==> src/rtl/osd_pkg.sv <==
// osd_pkg: shared definitions for the OSD-2 frame loader.
// Holds the default frame geometry, the ping-pong bank state encoding and the
// shift-and-saturate quantisation helper used on incoming channel LLRs.
package osd_pkg;

   // Default frame geometry and input format
   localparam int DEF_N         = 64;
   localparam int DEF_BIT_WIDTH = 4;
   localparam int DEF_IN_W      = 8;
   localparam int DEF_SHIFT     = 4;

   // Life cycle of one ping-pong bank: filled by the input stream, then handed
   // to the decoder, then released by the decoder's valid_out
   typedef enum logic [1:0] {
      BANK_EMPTY = 2'd0,
      BANK_FILL  = 2'd1,
      BANK_FULL  = 2'd2,
      BANK_BUSY  = 2'd3
   } bank_state_t;

   // Arithmetic right shift followed by saturation to a bw-bit two's complement
   // range. Works on a sign-extended 32-bit value so callers of any width share it.
   function automatic logic signed [31:0] sat_quant(
      input logic signed [31:0] x,
      input int unsigned        shift,
      input int unsigned        bw
   );
      logic signed [31:0] shifted;
      logic signed [31:0] hi;
      logic signed [31:0] lo;
      shifted = x >>> shift;
      hi      = (32'sd1 <<< (bw - 1)) - 32'sd1;
      lo      = -(32'sd1 <<< (bw - 1));
      if (shifted > hi) begin
         sat_quant = hi;
      end else if (shifted < lo) begin
         sat_quant = lo;
      end else begin
         sat_quant = shifted;
      end
   endfunction

endpackage

==> src/rtl/osd_frame_loader_quantizer.sv <==
// llr_quantizer: combinational IN_W -> BIT_WIDTH LLR quantiser.
// Sign-extends the input, shifts it right arithmetically by SHIFT and clamps
// the result to the signed BIT_WIDTH range.
module llr_quantizer
   import osd_pkg::*;
#(
   parameter int IN_W      = DEF_IN_W,
   parameter int BIT_WIDTH = DEF_BIT_WIDTH,
   parameter int SHIFT     = DEF_SHIFT
) (
   input  logic [IN_W-1:0]      llr,
   output logic [BIT_WIDTH-1:0] q
);

   logic signed [31:0] llr_ext;

   // Sign-extend so the shared 32-bit helper sees the true signed value
   assign llr_ext = {{(32 - IN_W){llr[IN_W-1]}}, llr};

   // Narrowing to BIT_WIDTH is lossless because the helper already saturated
   assign q = BIT_WIDTH'(sat_quant(llr_ext, SHIFT, BIT_WIDTH));

endmodule

==> src/rtl/osd_frame_loader.sv <==
// osd_frame_loader: input stage ahead of the OSD-2 decoder.
// Quantises one signed LLR per beat, assembles N samples into a frame inside two
// ping-pong banks and presents each completed frame on y with a one-cycle valid
// pulse; y holds until the next frame is issued after the decoder's dec_done.
// Build macro OSD_LOADER_STATS_EN enables the frame_cnt/err_cnt counters;
// without it both ports read zero and no counter flops are built.
module osd_frame_loader
   import osd_pkg::*;
#(
   parameter int N         = DEF_N,
   parameter int BIT_WIDTH = DEF_BIT_WIDTH,
   parameter int IN_W      = DEF_IN_W,
   parameter int SHIFT     = DEF_SHIFT,
   parameter int IDX_W     = $clog2(N)
) (
   input  logic                   clk,
   input  logic                   rst_n,
   input  logic                   s_valid,
   output logic                   s_ready,
   input  logic [IN_W-1:0]        s_data,
   input  logic                   s_last,
   input  logic                   dec_done,
   output logic [N*BIT_WIDTH-1:0] y,
   output logic                   valid,
   output logic                   frame_err,
   output logic [15:0]            frame_cnt,
   output logic [15:0]            err_cnt
);

   logic [BIT_WIDTH-1:0]   q;
   logic                   beat_fire;
   logic                   close_fire;
   logic                   any_busy;

   // Two sample banks, plus a flattened view of each for a one-shot load of y
   logic [BIT_WIDTH-1:0]   bank_mem  [2][N];
   logic [N*BIT_WIDTH-1:0] bank_flat [2];
   // The frame being closed this cycle: stored samples plus the incoming last one
   logic [N*BIT_WIDTH-1:0] close_frame;

   bank_state_t            state_reg  [2];
   bank_state_t            state_next [2];
   logic                   wr_bank_reg;
   logic                   wr_bank_next;
   logic                   rd_bank_reg;
   logic                   rd_bank_next;
   logic [IDX_W-1:0]       wr_idx_reg;
   logic [IDX_W-1:0]       wr_idx_next;
   logic [N*BIT_WIDTH-1:0] y_reg;
   logic [N*BIT_WIDTH-1:0] y_next;
   logic                   valid_reg;
   logic                   valid_next;
   logic                   frame_err_reg;
   logic                   frame_err_next;
   logic                   s_ready_reg;
   logic                   s_ready_next;

   llr_quantizer #(
      .IN_W      (IN_W),
      .BIT_WIDTH (BIT_WIDTH),
      .SHIFT     (SHIFT)
   ) u_quant (
      .llr (s_data),
      .q   (q)
   );

   assign beat_fire  = s_valid & s_ready_reg;
   assign close_fire = beat_fire && (wr_idx_reg == IDX_W'(N - 1));
   assign any_busy   = (state_reg[0] == BANK_BUSY) || (state_reg[1] == BANK_BUSY);

   genvar gi;
   genvar gj;
   generate
      for (gi = 0; gi < 2; gi++) begin : g_bank
         // Sample store: only the bank currently being filled takes the beat
         always_ff @(posedge clk) begin
            if (beat_fire && (wr_bank_reg == 1'(gi))) begin
               bank_mem[gi][wr_idx_reg] <= q;
            end
         end

         for (gj = 0; gj < N; gj++) begin : g_flat
            assign bank_flat[gi][gj*BIT_WIDTH +: BIT_WIDTH] = bank_mem[gi][gj];
         end
      end

      // The closing sample has not reached the bank yet, so splice it in from q
      for (gj = 0; gj < N; gj++) begin : g_close
         if (gj == N - 1) begin : g_last
            assign close_frame[gj*BIT_WIDTH +: BIT_WIDTH] = q;
         end else begin : g_stored
            assign close_frame[gj*BIT_WIDTH +: BIT_WIDTH] =
               wr_bank_reg ? bank_mem[1][gj] : bank_mem[0][gj];
         end
      end
   endgenerate

   // Next-state for the bank FSMs, write pointer, issue pointer and outputs
   always_comb begin
      state_next[0]  = state_reg[0];
      state_next[1]  = state_reg[1];
      wr_bank_next   = wr_bank_reg;
      rd_bank_next   = rd_bank_reg;
      wr_idx_next    = wr_idx_reg;
      y_next         = y_reg;
      valid_next     = 1'b0;
      frame_err_next = 1'b0;

      // Decoder finished: free the bank it was reading. Ignored when nothing is busy.
      if (dec_done) begin
         for (int b = 0; b < 2; b++) begin
            if (state_reg[b] == BANK_BUSY) begin
               state_next[b] = BANK_EMPTY;
            end
         end
      end

      // Input beat: close on the Nth sample regardless of s_last, drop on early s_last
      if (beat_fire) begin
         if (close_fire) begin
            state_next[wr_bank_reg] = BANK_FULL;
            wr_bank_next            = ~wr_bank_reg;
            wr_idx_next             = '0;
            frame_err_next          = ~s_last;
         end else if (s_last) begin
            state_next[wr_bank_reg] = BANK_EMPTY;
            wr_idx_next             = '0;
            frame_err_next          = 1'b1;
         end else begin
            state_next[wr_bank_reg] = BANK_FILL;
            wr_idx_next             = wr_idx_reg + 1'b1;
         end
      end

      // Issue uses this cycle's busy status, so a release only enables an issue
      // on the following cycle. A frame closing into an idle decoder goes straight out.
      if (!any_busy) begin
         if (state_reg[rd_bank_reg] == BANK_FULL) begin
            state_next[rd_bank_reg] = BANK_BUSY;
            y_next                  = bank_flat[rd_bank_reg];
            valid_next              = 1'b1;
            rd_bank_next            = ~rd_bank_reg;
         end else if (close_fire && (wr_bank_reg == rd_bank_reg)) begin
            state_next[wr_bank_reg] = BANK_BUSY;
            y_next                  = close_frame;
            valid_next              = 1'b1;
            rd_bank_next            = ~rd_bank_reg;
         end
      end

      // Accept beats only while the bank we would write is free or part-filled
      s_ready_next = (state_next[wr_bank_next] == BANK_EMPTY) ||
                     (state_next[wr_bank_next] == BANK_FILL);
   end

   // Control and output registers; reset drops any in-flight frame
   always_ff @(posedge clk or negedge rst_n) begin
      if (!rst_n) begin
         state_reg[0]  <= BANK_EMPTY;
         state_reg[1]  <= BANK_EMPTY;
         wr_bank_reg   <= 1'b0;
         rd_bank_reg   <= 1'b0;
         wr_idx_reg    <= '0;
         y_reg         <= '0;
         valid_reg     <= 1'b0;
         frame_err_reg <= 1'b0;
         s_ready_reg   <= 1'b0;
      end else begin
         state_reg[0]  <= state_next[0];
         state_reg[1]  <= state_next[1];
         wr_bank_reg   <= wr_bank_next;
         rd_bank_reg   <= rd_bank_next;
         wr_idx_reg    <= wr_idx_next;
         y_reg         <= y_next;
         valid_reg     <= valid_next;
         frame_err_reg <= frame_err_next;
         s_ready_reg   <= s_ready_next;
      end
   end

   assign y         = y_reg;
   assign valid     = valid_reg;
   assign frame_err = frame_err_reg;
   assign s_ready   = s_ready_reg;

`ifdef OSD_LOADER_STATS_EN
   logic [15:0] frame_cnt_reg;
   logic [15:0] err_cnt_reg;

   // Event counters, updated alongside the valid/frame_err pulses; wrap at 2^16
   always_ff @(posedge clk or negedge rst_n) begin
      if (!rst_n) begin
         frame_cnt_reg <= '0;
         err_cnt_reg   <= '0;
      end else begin
         if (valid_next) begin
            frame_cnt_reg <= frame_cnt_reg + 16'd1;
         end
         if (frame_err_next) begin
            err_cnt_reg <= err_cnt_reg + 16'd1;
         end
      end
   end

   assign frame_cnt = frame_cnt_reg;
   assign err_cnt   = err_cnt_reg;
`else
   assign frame_cnt = 16'd0;
   assign err_cnt   = 16'd0;
`endif

endmodule

==> config.mk <==
export PLATFORM = asap7
export DESIGN_NAME = osd_frame_loader
export DESIGN_NICKNAME = d
export VERILOG_FILES = /design/src/rtl/osd_pkg.sv /design/src/rtl/osd_frame_loader_quantizer.sv /design/src/rtl/osd_frame_loader.sv
export SDC_FILE = /design/constraint.sdc
export NUM_CORES = 1
export LEC_CHECK = 0
export ABC_AREA = 0
export BUFFER_PORTS_ARGS = -buffer_cell BUFx2_ASAP7_75t_R
export CORE_MARGIN = 1.2
export CORE_UTILIZATION = 60
export CORNER = TC
export DETAILED_ROUTE_END_ITERATION = 8
export PLACE_DENSITY_LB_ADDON = 0.2
export SYNTH_ARGS = -nofsm -noshare
export SYNTH_HDL_FRONTEND = slang
export SYNTH_HIERARCHICAL = 1
export SYNTH_MINIMUM_KEEP_SIZE = 0
export SYNTH_SLANG_ARGS = --single-unit
==> constraint.sdc <==
# times in ps, capacitances in fF
create_clock -name clk -period 370 [get_ports clk]
set_clock_uncertainty 15 [all_clocks]
set_input_delay 37 -clock clk [delete_from_list [all_inputs] [get_ports clk]]
set_output_delay 37 -clock clk [all_outputs]
set_load 0.5 [all_outputs]
==> results.sh, run 1 <==
export IMPL_postSynthCellCount=3425
export IMPL_final_hold_violation_count=0
export IMPL_final_max_slew_violation_count=0
export IMPL_grt_pass1_vias=28138
export IMPL_crit_arrival_ps=493
export IMPL_route_antenna_remaining_nets=0
export IMPL_timing_final_setup_violations=53
export IMPL_list_of_cells_traversed_by_the_critical_path="OAI22x1, OR3x1, OA21x2, BUFx24, AOI211x1, AO21x2"
export IMPL_synthesized_area_um2=504
export IMPL_critPathCaptureType="register"
export IMPL_p_int_w=0.00661
export IMPL_synth_comb_area_leader="compound AO/OA/AOI/OAI gates"
export IMPL_worst_path_max_fanout=84
export IMPL_clock_pin_slew_on_the_worst_setup_and_hold_paths_ps=19
export IMPL_post_layout_total_power_w=0.00972
export IMPL_finalInstanceArea_um2=547
export IMPL_synth_seq_area_share=0.500
export IMPL_global_route_wire_length_before_repair_mm=15.6
export IMPL_count_of_clock_tree_sinks=783
export IMPL_achievable_frequency_ghz=2.31
export IMPL_gp_congestion=0.558
export IMPL_stage_delay_of_the_slowest_cell_on_the_critical_path_ps=80
export IMPL_final_instance_count_excl_fill=4125
export IMPL_tritoncts="built"
export IMPL_area_delta_synth_final_pct=8.51
export IMPL_power_switching_fraction=0.319
export IMPL_synthAdderAreaFrac=0
export IMPL_die_h_um=31.4
export IMPL_rsz0062_at_grt="false"
export IMPL_floorplan_core_area_um2=827
export IMPL_worstPathBufferInverterCount=1
export IMPL_wire_per_inst_um=2.47
export IMPL_cellLeakagePower_nw=430
export IMPL_vias_per_cell=7.75
export IMPL_clkLatencyLatePin_ps=99
export IMPL_detailedRoute_firstPassIterationCount=4
export IMPL_violated_checks="negative setup slack"
export IMPL_fp_dieArea_um2=985
export IMPL_net_switching_power_w=0.00310
export IMPL_nets=3838
export IMPL_grt_ovfl_total=0
export IMPL_max_slew_worst_pin_slew_ps=272
export IMPL_synth_yosys_warnings=33
export IMPL_top_usage_layer="M2"
export IMPL_slew_headroom=0.150
export IMPL_synth_avg_cell_area_um2=0.147
export IMPL_drt_wl_total_mm=10.2
export IMPL_synthSimpleGateAreaFrac=0.166
export IMPL_async_flop_share=0.346
export IMPL_cts_htree_levels=2
export IMPL_seqPwrFrac=0.432
export IMPL_portBuffers=267
export IMPL_synth_top_flop_cell="DFFHQNx1"
export IMPL_die_x_um=31.4
export IMPL_crit_type="reg -> reg"
export IMPL_numPlacedInstances=4031
export IMPL_ir_worst_vdd_mv=6.41
export IMPL_finalCritPeriodShare=1.17
export IMPL_setup_tns_ps=-2054
export IMPL_fraction_of_m2_tracks_used_by_global_routing=0.299
export IMPL_min_period_ps=433
export IMPL_critical_path_startpoint_type="register"
export IMPL_vias=31984
export IMPL_share_comb_of_total_power=0.379
export IMPL_global_route_usage_m3=0.247
export IMPL_hold_path_class="in -> reg"
export IMPL_route_detailed_drc=0
export IMPL_number_of_synthesized_register_bits=783
export IMPL_critical_path_top_delay_family="compound AO/OA/AOI/OAI gates"
export IMPL_drv_cap=0
export IMPL_post_dp_cell_area_um2=527
export IMPL_floorplan_io_pins=304
export IMPL_largest_register_ffs=512
export IMPL_floorplan_initialDensity=0.610
export IMPL_core_rowCount=106
export IMPL_final_antenna_diode_count=0
export IMPL_powerDensity_mw_per_mm2=17800
export IMPL_ys_types=37
export IMPL_part_of_the_power_in_the_clock_network=0.189
export IMPL_synth_xor_area_frac=0.000955
export IMPL_grt_m4_usage=0.0262
export IMPL_crit_required_ps=430
export IMPL_post_route_cells_drive_above_1_share=0.218
export IMPL_cts_made_buffers=42
export IMPL_grt_max_degree=101
export IMPL_hpwlAfterDp_mm=6.69
export IMPL_grtUsageTotal=0.121
export IMPL_core_util_final=0.662
export IMPL_cts_root_buffer="BUFx8"
export IMPL_cts_root_to_sink_buffers=3
export IMPL_drt_iter0_drc=772
export IMPL_timing_final_ws_setup_ps=-63.2
export IMPL_synth_compound_area_frac=0.244
export IMPL_outcome="complete, but fails checks"
export IMPL_slowest_stage="DFFASRHQNx1"
==> synthesized netlist by cell type, types with 12 or more instances <==
cell / number / area share
INVx1: 279 / 0.024
BUFx12f: 28 / 0.015
NOR2x1: 370 / 0.064
NAND2x1: 155 / 0.027
AND4x1: 33 / 0.0067
DFFHQNx1: 512 / 0.30
AO21x1: 381 / 0.066
OAI21x1: 115 / 0.027
BUFx3: 39 / 0.0068
AO21x2: 243 / 0.049
AND3x1: 310 / 0.054
BUFx2: 269 / 0.039
OA21x2: 45 / 0.0091
AND2x2: 51 / 0.0089
DFFASRHQNx1: 271 / 0.20
OR3x1: 12 / 0.0021
AOI211x1: 252 / 0.087
==> layer usage <==
metal	wire, µm	vias up	share of wire
M4	1020	251	0.10
M2	3930	17880	0.39
M3	4990	1931	0.49
M1	-	11922	-
M7	0	-	0
M5	229	0	0.023
M6	0	0	0
==> area by class of cell <==
type / instances / area (µm²)
Clock buffer: 71 / 17.3
Clock inverter: 7 / 0.598
Fill cell: 4206 / 280
Inverter: 281 / 12.4
Multi-Input combinational cell: 2009 / 208
Sequential cell: 783 / 252
Tap cell: 266 / 7.76
Tie cell: 303 / 13.3
Timing Repair Buffer: 405 / 35.8
==> cells by family (layout without fill, tap and decap cells) <==
logic type      Yosys count  in the layout
flops                   783            783
compound gates         1057           1057
other cells               2            303
xor+xnor                  3              3
buf+inv                 631            764
simple gates            949            949
==> per-stage QoR <==
stage	setup slack, ps	hold WS [ps]
3_3_place_gp	22.9	35.9
6_report	-63.2	5.38
2_1_floorplan	48.5	0.837
3_5_place_dp	20.6	36.2
5_1_grt	1.66	2.05
4_1_cts	12.0	1.56
==> final timing paths <==
kind | start | to | slack [ps] | depth (start not counted)
max | state_reg[3]$_DFF_PN0_ | y[73]$_DFFE_PN0P_ | -63 | 6
min | s_last | wr_idx_reg[2]$_DFFE_PN0P_ | 5 | 5
max reg2reg | state_reg[3]$_DFF_PN0_ | y[73]$_DFFE_PN0P_ | -63 | 6
min reg2reg | bank_mem[0][277]$_DFFE_PP_ | bank_mem[0][277]$_DFFE_PP_ | 36 | 1
max in group asynchronous | rst_n | y[113]$_DFFE_PN0P_ | 275 | 6
min in group asynchronous | rst_n | y[121]$_DFFE_PN0P_ | 8 | 5
==> worst register-to-register path, stage by stage (launching register included) <==
cell and delay, ps:
DFFASRHQNx1 80, OAI22x1 29, OR3x1 37, OA21x2 37
BUFx24 37, AOI211x1 143, AO21x2 31
==> power groups by stage <==
| stage | logic, W | clock network [W] | registers, W |
|---|---|---|---|
| 6_report | 0.00368 | 0.00183 | 0.00420 |
| 5_1_grt | 0.00388 | 0.00191 | 0.00423 |
| 4_1_cts | 0.00368 | 0.00184 | 0.00421 |
| 3_5_place_dp | 0.00366 | 0 | 0.00429 |
| 3_3_place_gp | 0.00363 | 0 | 0.00428 |
| 2_1_floorplan | 0.00298 | 0 | 0.00424 |
==> cells in the final DEF, fill, tap and decap left out, types with 67 or more instances in the layout <==
cell	netlist	layout
BUFx2	269	287
AO21x1	381	381
AO21x2	243	243
DFFHQNx1	512	512
OAI21x1	115	115
TIEHIx1	1	271
BUFx3	39	67
NAND2x1	155	155
AOI211x1	252	252
AND3x1	310	310
INVx1	279	278
NOR2x1	370	370
DFFASRHQNx1	271	271
==> timing repair <==
item,CTS,global route
hold buffers,15,0
setup buffers,0,1
setup endpoints to repair,0,104
hold endpoints to repair,281,0
(Power assumes the default switching activity.)
==> inputs of run 2 (changes only) <==
--- a/config.mk
+++ b/config.mk
@@ -11,6 +11,7 @@
 export CORE_UTILIZATION = 60
 export CORNER = TC
 export DETAILED_ROUTE_END_ITERATION = 8
+export GPL_TIMING_DRIVEN = 0
 export PLACE_DENSITY_LB_ADDON = 0.2
 export SYNTH_ARGS = -nofsm -noshare
 export SYNTH_HDL_FRONTEND = slang
==> run 2 against run 1 <==
  * The flow now finishes without violations
  * Final area is 3.5% higher
  * Routed wire length grew 17%
  * Count of clock-buffer cells in the layout is 6 lower
  * Register-to-register slack gained 65 ps
  * First-iteration DRC count is 21% higher
  * Worst setup slack gained 65 ps
  * Power grew 3.0%
  * Maximum frequency up 18%
  * Final cell count increased by 5.9%
  * Flip-flop and latch count is the same
  * Die area unchanged
  * Combinational power increased by 9.0%
  * Largest cell class unchanged
  * Largest power group unchanged
  * Highest routed layer is now M6
==> results.sh, run 2 (synthesis results as in run 1) <==
export IMPL_share_comb_of_total_power=0.400
export IMPL_cts_root_to_sink_buffers=3
export IMPL_vias_per_cell=7.70
export IMPL_tritoncts="built"
export IMPL_outcome="finished, final reports clean"
export IMPL_global_route_wire_length_before_repair_mm=17.4
export IMPL_route_antenna_remaining_nets=0
export IMPL_drv_cap=0
export IMPL_crit_arrival_ps=430
export IMPL_floorplan_core_area_um2=827
export IMPL_layout_cells_most_common="BUFx2"
export IMPL_worst_path_max_fanout=13
export IMPL_p_int_w=0.00676
export IMPL_net_switching_power_w=0.00325
export IMPL_floorplan_io_pins=304
export IMPL_crit_type="reg -> reg"
export IMPL_drt_wl_total_mm=11.9
export IMPL_setup_reg_to_reg_worst_slack_ps=2
export IMPL_timing_final_ws_setup_ps=1.52
export IMPL_finalCritPeriodShare=0.996
export IMPL_largest_register_ffs=512
export IMPL_numPlacedInstances=4257
export IMPL_die_x_um=31.4
export IMPL_route_detailed_drc=0
export IMPL_critical_path_startpoint_type="register"
export IMPL_count_of_clock_tree_sinks=783
export IMPL_gp_congestion=0.589
export IMPL_clock_pin_slew_on_the_worst_setup_and_hold_paths_ps=20
export IMPL_part_of_the_power_in_the_clock_network=0.179
export IMPL_nets=4081
export IMPL_fill_cells=4230
export IMPL_grt_pass1_vias=29075
export IMPL_detailedRoute_firstPassIterationCount=5
export IMPL_floorplan_initialDensity=0.610
export IMPL_final_hold_violation_count=0
export IMPL_grtUsageTotal=0.140
export IMPL_timing_final_setup_violations=0
export IMPL_final_instance_count_excl_fill=4367
export IMPL_critPathCaptureType="register"
export IMPL_cts_htree_levels=2
export IMPL_post_route_cells_drive_above_1_share=0.264
export IMPL_powerDensity_mw_per_mm2=17700
export IMPL_area_delta_synth_final_pct=12.3
export IMPL_post_layout_total_power_w=0.0100
export IMPL_hpwlAfterDp_mm=8.31
export IMPL_core_rowCount=106
export IMPL_min_period_ps=368
export IMPL_drt_iter0_drc=934
export IMPL_crit_required_ps=431
export IMPL_wire_per_inst_um=2.73
export IMPL_portBuffers=262
export IMPL_grt_max_degree=82
export IMPL_power_switching_fraction=0.324
export IMPL_cellLeakagePower_nw=458
export IMPL_clkLatencyLatePin_ps=100
export IMPL_cts_made_buffers=41
export IMPL_vias=33607
export IMPL_max_slew_worst_pin_slew_ps=269
export IMPL_ir_worst_vdd_mv=6.25
export IMPL_slew_headroom=0.159
export IMPL_final_antenna_diode_count=0
export IMPL_grt_ovfl_total=0
export IMPL_seqPwrFrac=0.420
export IMPL_worst_case_setup_slack_after_placement_ps=-19.8
export IMPL_final_max_slew_violation_count=0
export IMPL_most_used_cells_in_the_layout_excluding_fill_and_tap_cells="559 x BUFx2, 512 x DFFHQNx1, 381 x AO21x1"
export IMPL_rsz0062_at_grt="true"
export IMPL_die_h_um=31.4
export IMPL_hold_path_class="in -> reg"
export IMPL_achievable_frequency_ghz=2.71
export IMPL_cts_root_buffer="BUFx8"
export IMPL_fp_dieArea_um2=985
## run 2: per-stage QoR
step	utilization	hold slack [ps]	cell area, µm²	setup TNS, ps
after floorplan	-	0.837	517	0
after global placement	0.658	35.8	544	-50154
after detailed placement	0.660	34.6	546	-1327
after CTS	0.683	0.170	565	-1.68
after global routing	0.684	0.227	566	-107
final	0.684	4.78	566	0
## run 2: final timing paths
| kind | endpoint | start | depth (start not counted) |
|---|---|---|---|
| worst max-delay path | y[52]$_DFFE_PN0P_ | wr_idx_reg[5]$_DFFE_PN0P_ | 9 |
| worst min-delay path | y[255]$_DFFE_PN0P_ | s_data[7] | 6 |
| worst max register to register | y[52]$_DFFE_PN0P_ | wr_idx_reg[5]$_DFFE_PN0P_ | 9 |
| worst min register to register | bank_mem[0][396]$_DFFE_PP_ | bank_mem[0][396]$_DFFE_PP_ | 1 |
| max in group asynchronous | y[156]$_DFFE_PN0P_ | rst_n | 7 |
| min in group asynchronous | y[244]$_DFFE_PN0P_ | rst_n | 6 |
## run 2: area by class of cell
cell class	count	area, µm²	share of cell area
inverter	281	12.4	0.0219
buffer	350	32.3	0.0571
tie	303	13.3	0.0234
clock inverter	11	1.18	0.00209
timing repair buffer	299	23.2	0.0411
sequential	783	252	0.445
clock buffer	65	16.2	0.0287
multi-input combinational	2009	207	0.367
tap	266	7.76	0.0137
## run 2: timing repair
action | in CTS | in global routing
endpoints found under the hold margin | 160 | 2
resized for setup | 1 | 11
setup buffers | 2 | 3
hold buffers | 24 | 2
pin swaps | 1 | 4
setup endpoints to repair | 180 | 170
gates cloned | 0 | 3
## run 2: critical path: stages (launching register included)
cell         delay [ps]
DFFASRHQNx1          62
BUFx6f               27
OR3x2                44
OR3x1                33
OA21x2               26
BUFx6f               23
BUFx12f              27
BUFx12f              28
AOI211x1             24
AO21x2               25
## run 2: power groups by stage
stage          Combinational (W)  Sequential [W]  Clock [W]
2_1_floorplan            0.00298         0.00424          0
6_report                 0.00401         0.00421    0.00179
5_1_grt                  0.00420         0.00424    0.00186
3_3_place_gp             0.00393         0.00429          0
4_1_cts                  0.00400         0.00421    0.00180
3_5_place_dp             0.00397         0.00429          0
## run 2: layer usage
metal	vias up	global-route usage	wire, µm	part of all wire
M1	12407	-	-	-
M2	18607	0.334	4230	0.35
M3	2275	0.286	5810	0.49
M4	314	0.0387	1510	0.13
M5	4	0.0268	368	0.031
M6	0	0	2	0.00017
M7	-	0	0	0
==> inputs of run 3 (changes only) <==
--- a/config.mk
+++ b/config.mk
@@ -5,14 +5,15 @@
 export SDC_FILE = /design/constraint.sdc
 export NUM_CORES = 1
 export LEC_CHECK = 0
-export ABC_AREA = 0
+export ABC_AREA = 1
 export BUFFER_PORTS_ARGS = -buffer_cell BUFx2_ASAP7_75t_R
 export CORE_MARGIN = 1.2
-export CORE_UTILIZATION = 60
+export CORE_UTILIZATION = 32
 export CORNER = TC
 export DETAILED_ROUTE_END_ITERATION = 8
 export GPL_TIMING_DRIVEN = 0
 export PLACE_DENSITY_LB_ADDON = 0.2
+export SLEW_MARGIN = 20
 export SYNTH_ARGS = -nofsm -noshare
 export SYNTH_HDL_FRONTEND = slang
 export SYNTH_HIERARCHICAL = 1
==> run 3 against run 2 <==
  * Register-to-register slack better by 5 ps
  * Critical endpoint is now bank_mem[0][325]$_DFFE_PP_
  * Highest routed layer is now M5
  * Via count grew 18%
  * Die area rose by 120%
==> results.sh, run 3 <==
export IMPL_outcome="finished, final reports clean"
export IMPL_min_period_ps=364
export IMPL_slew_headroom=0.316
export IMPL_tritoncts="built"
export IMPL_final_instance_count_excl_fill=5703
export IMPL_ir_worst_vdd_mv=4.85
export IMPL_timing_rr_end="bank_mem[0][325]$_DFFE_PP_"
export IMPL_floorplan_io_pins=304
export IMPL_async_flop_share=0.346
export IMPL_setup_reg_to_reg_worst_slack_ps=6
export IMPL_worst_case_setup_slack_after_placement_ps=-60.3
export IMPL_final_max_slew_violation_count=0
export IMPL_synthesized_area_um2=622
export IMPL_timing_final_setup_violations=0
export IMPL_synth_top_flop_cell="DFFHQNx1"
export IMPL_numPlacedInstances=5572
export IMPL_clock_pin_slew_on_the_worst_setup_and_hold_paths_ps=16
export IMPL_synth_cells_most_frequent="736 x AO21x1, 556 x NOR2x1, 548 x INVx1"
export IMPL_fp_dieArea_mm2=0.00216
export IMPL_wire_per_inst_um=2.71
export IMPL_powerDensity_mw_per_mm2=14700
export IMPL_portBuffers=263
export IMPL_cellLeakagePower_nw=648
export IMPL_grt_max_degree=64
export IMPL_crit_type="reg -> reg"
export IMPL_cts_made_buffers=48
export IMPL_vias_per_cell=6.94
export IMPL_timing_final_ws_setup_ps=6.35
export IMPL_drt_iter0_drc=655
export IMPL_cts_htree_levels=2
export IMPL_drt_wl_total_mm=15.5
export IMPL_post_synth_top_area_cell="DFFHQNx1"
export IMPL_core_util_final=0.365
export IMPL_reg2reg_depth=8
export IMPL_synth_yosys_warnings=33
export IMPL_clkLatencyLatePin_ps=93
export IMPL_synth_avg_cell_area_um2=0.135
export IMPL_final_antenna_diode_count=0
export IMPL_die_h_um=46.5
export IMPL_grt_pass1_vias=35331
export IMPL_final_hold_violation_count=0
export IMPL_critPathCaptureType="register"
export IMPL_largest_register_ffs=512
export IMPL_most_used_cells_in_the_layout_excluding_fill_and_tap_cells="736 x AO21x1, 555 x NOR2x1, 546 x INVx1"
export IMPL_worst_path_max_fanout=10
export IMPL_hold_path_class="in -> async"
export IMPL_number_of_synthesized_register_bits=783
export IMPL_grtUsageTotal=0.0838
export IMPL_cts_root_buffer="BUFx16f"
export IMPL_core_rowCount=162
export IMPL_gp_congestion=0.557
export IMPL_timing_rr_start="wr_idx_reg[1]$_DFFE_PN0P_"
export IMPL_yosysMostFrequentCell="AO21x1"
export IMPL_post_layout_total_power_w=0.0103
export IMPL_cts_root_to_sink_buffers=3
export IMPL_crit_arrival_ps=433
export IMPL_detailedRoute_firstPassIterationCount=8
export IMPL_postSynthCellCount=4598
export IMPL_floorplan_initialDensity=0.323
export IMPL_crit_required_ps=439
export IMPL_route_antenna_remaining_nets=0
export IMPL_global_route_wire_length_before_repair_mm=22.2
export IMPL_yosys_top_cells_area="DFFHQNx1 24%, DFFASRHQNx1 17%, AO21x1 10%"
export IMPL_nets=5274
export IMPL_finalCritPeriodShare=0.983
export IMPL_die_x_um=46.5
export IMPL_synth_seq_area_share=0.405
export IMPL_area_delta_synth_final_pct=13.1
export IMPL_achievable_frequency_ghz=2.75
export IMPL_ys_types=34
export IMPL_drv_cap=0
export IMPL_hpwlAfterDp_mm=11.1
export IMPL_floorplan_core_area_mm2=0.00193
export IMPL_grt_ovfl_total=0
export IMPL_count_of_clock_tree_sinks=783
export IMPL_critical_path_startpoint_type="register"
export IMPL_layout_cells_most_common="AO21x1"
export IMPL_max_slew_worst_pin_slew_ps=219
export IMPL_rsz0062_at_grt="true"
export IMPL_synth_top_area_frac=0.240
export IMPL_vias=39594
export IMPL_route_detailed_drc=0
export IMPL_post_route_cells_drive_above_1_share=0.215
## run 3: cell count changes after synthesis, moves of 101 or more
cell,before,now
AND3x1,310,125
AO21x1,381,736
AO21x2,243,0
AOI211x1,252,1
AOI21x1,7,260
INVx1,279,548
NAND2x1,155,308
NAND3x1,0,253
NOR2x1,370,556
NOR2x2,0,202
NOR3x1,0,259
OAI21x1,115,14
## run 3: what timing repair did
action,in CTS,in global routing
hold buffers,10,0
pin swaps,5,41
endpoints found under the hold margin,168,0
setup buffers,12,14
endpoints found under the setup margin,493,319
gates resized for setup,121,43
cloned,4,6
## run 3: cells by family (layout without fill, tap and decap cells)
group / after synthesis / after routing / share of synthesized area
buf+inv: 1031 / 1429 / 0.108
simple gates: 1737 / 1737 / 0.325
other cells: 2 / 303 / 0.000141
compound gates: 1045 / 1045 / 0.161
flops: 783 / 783 / 0.405
## run 3: report_power, final
part | switching (W) | leakage, nW | internal, W
logic | 0.00270 | 447 | 0.00198
registers | 0.000128 | 162 | 0.00312
clock network | 0.000959 | 39.3 | 0.00143
## run 3: area by class of cell
cell class / instances / area, µm²
Clock buffer: 67 / 23.5
Tie cell: 303 / 13.3
Inverter: 552 / 24.3
Timing Repair Buffer: 313 / 26.6
Sequential cell: 783 / 252
Clock inverter: 19 / 1.74
Tap cell: 406 / 11.8
Multi-Input combinational cell: 2782 / 303
Buffer: 478 / 47.1
Fill cell: 9311 / 1220
## run 3: through the flow
step | TNS [ps] | instance area, µm² | hold WS [ps]
floorplan | 0 | 635 | 0.837
global placement | -72613 | 666 | 50.5
detailed placement | -10399 | 668 | 32.5
CTS | 0 | 699 | 0.945
global route | -30.5 | 703 | 10.5
finish | 0 | 703 | 16.1
## run 3: critical path, cell delays in order, from the launching register on
cell	delay [ps]
DFFASRHQNx1	60
BUFx6f	25
INVx1	23
AND3x1	63
BUFx3	53
AND3x1	34
BUFx2	33
NOR2x1	15
AO21x1	23
## run 3: worst max-delay path by stage
stage                                 end  cells after the start                 startpoint
5_1_grt                y[254]$_DFFE_PN0P_                      8      wr_bank_reg$_DFF_PN0_
6_report       bank_mem[0][325]$_DFFE_PP_                      8  wr_idx_reg[1]$_DFFE_PN0P_
3_3_place_gp           y[182]$_DFFE_PN0P_                      1                      rst_n
3_5_place_dp            y[12]$_DFFE_PN0P_                      8  wr_idx_reg[3]$_DFFE_PN0P_
4_1_cts                 y[95]$_DFFE_PN0P_                     10  wr_idx_reg[4]$_DFFE_PN0P_
2_1_floorplan           y[10]$_DFFE_PN0P_                      9     state_reg[0]$_DFF_PN0_
## run 3: metal layers
metal  wire length, µm  GRT usage
M7                   0          0
M6                   0          0
M2                6750      0.206
M5                 291     0.0108
M4                 929     0.0203
M3                7480      0.170
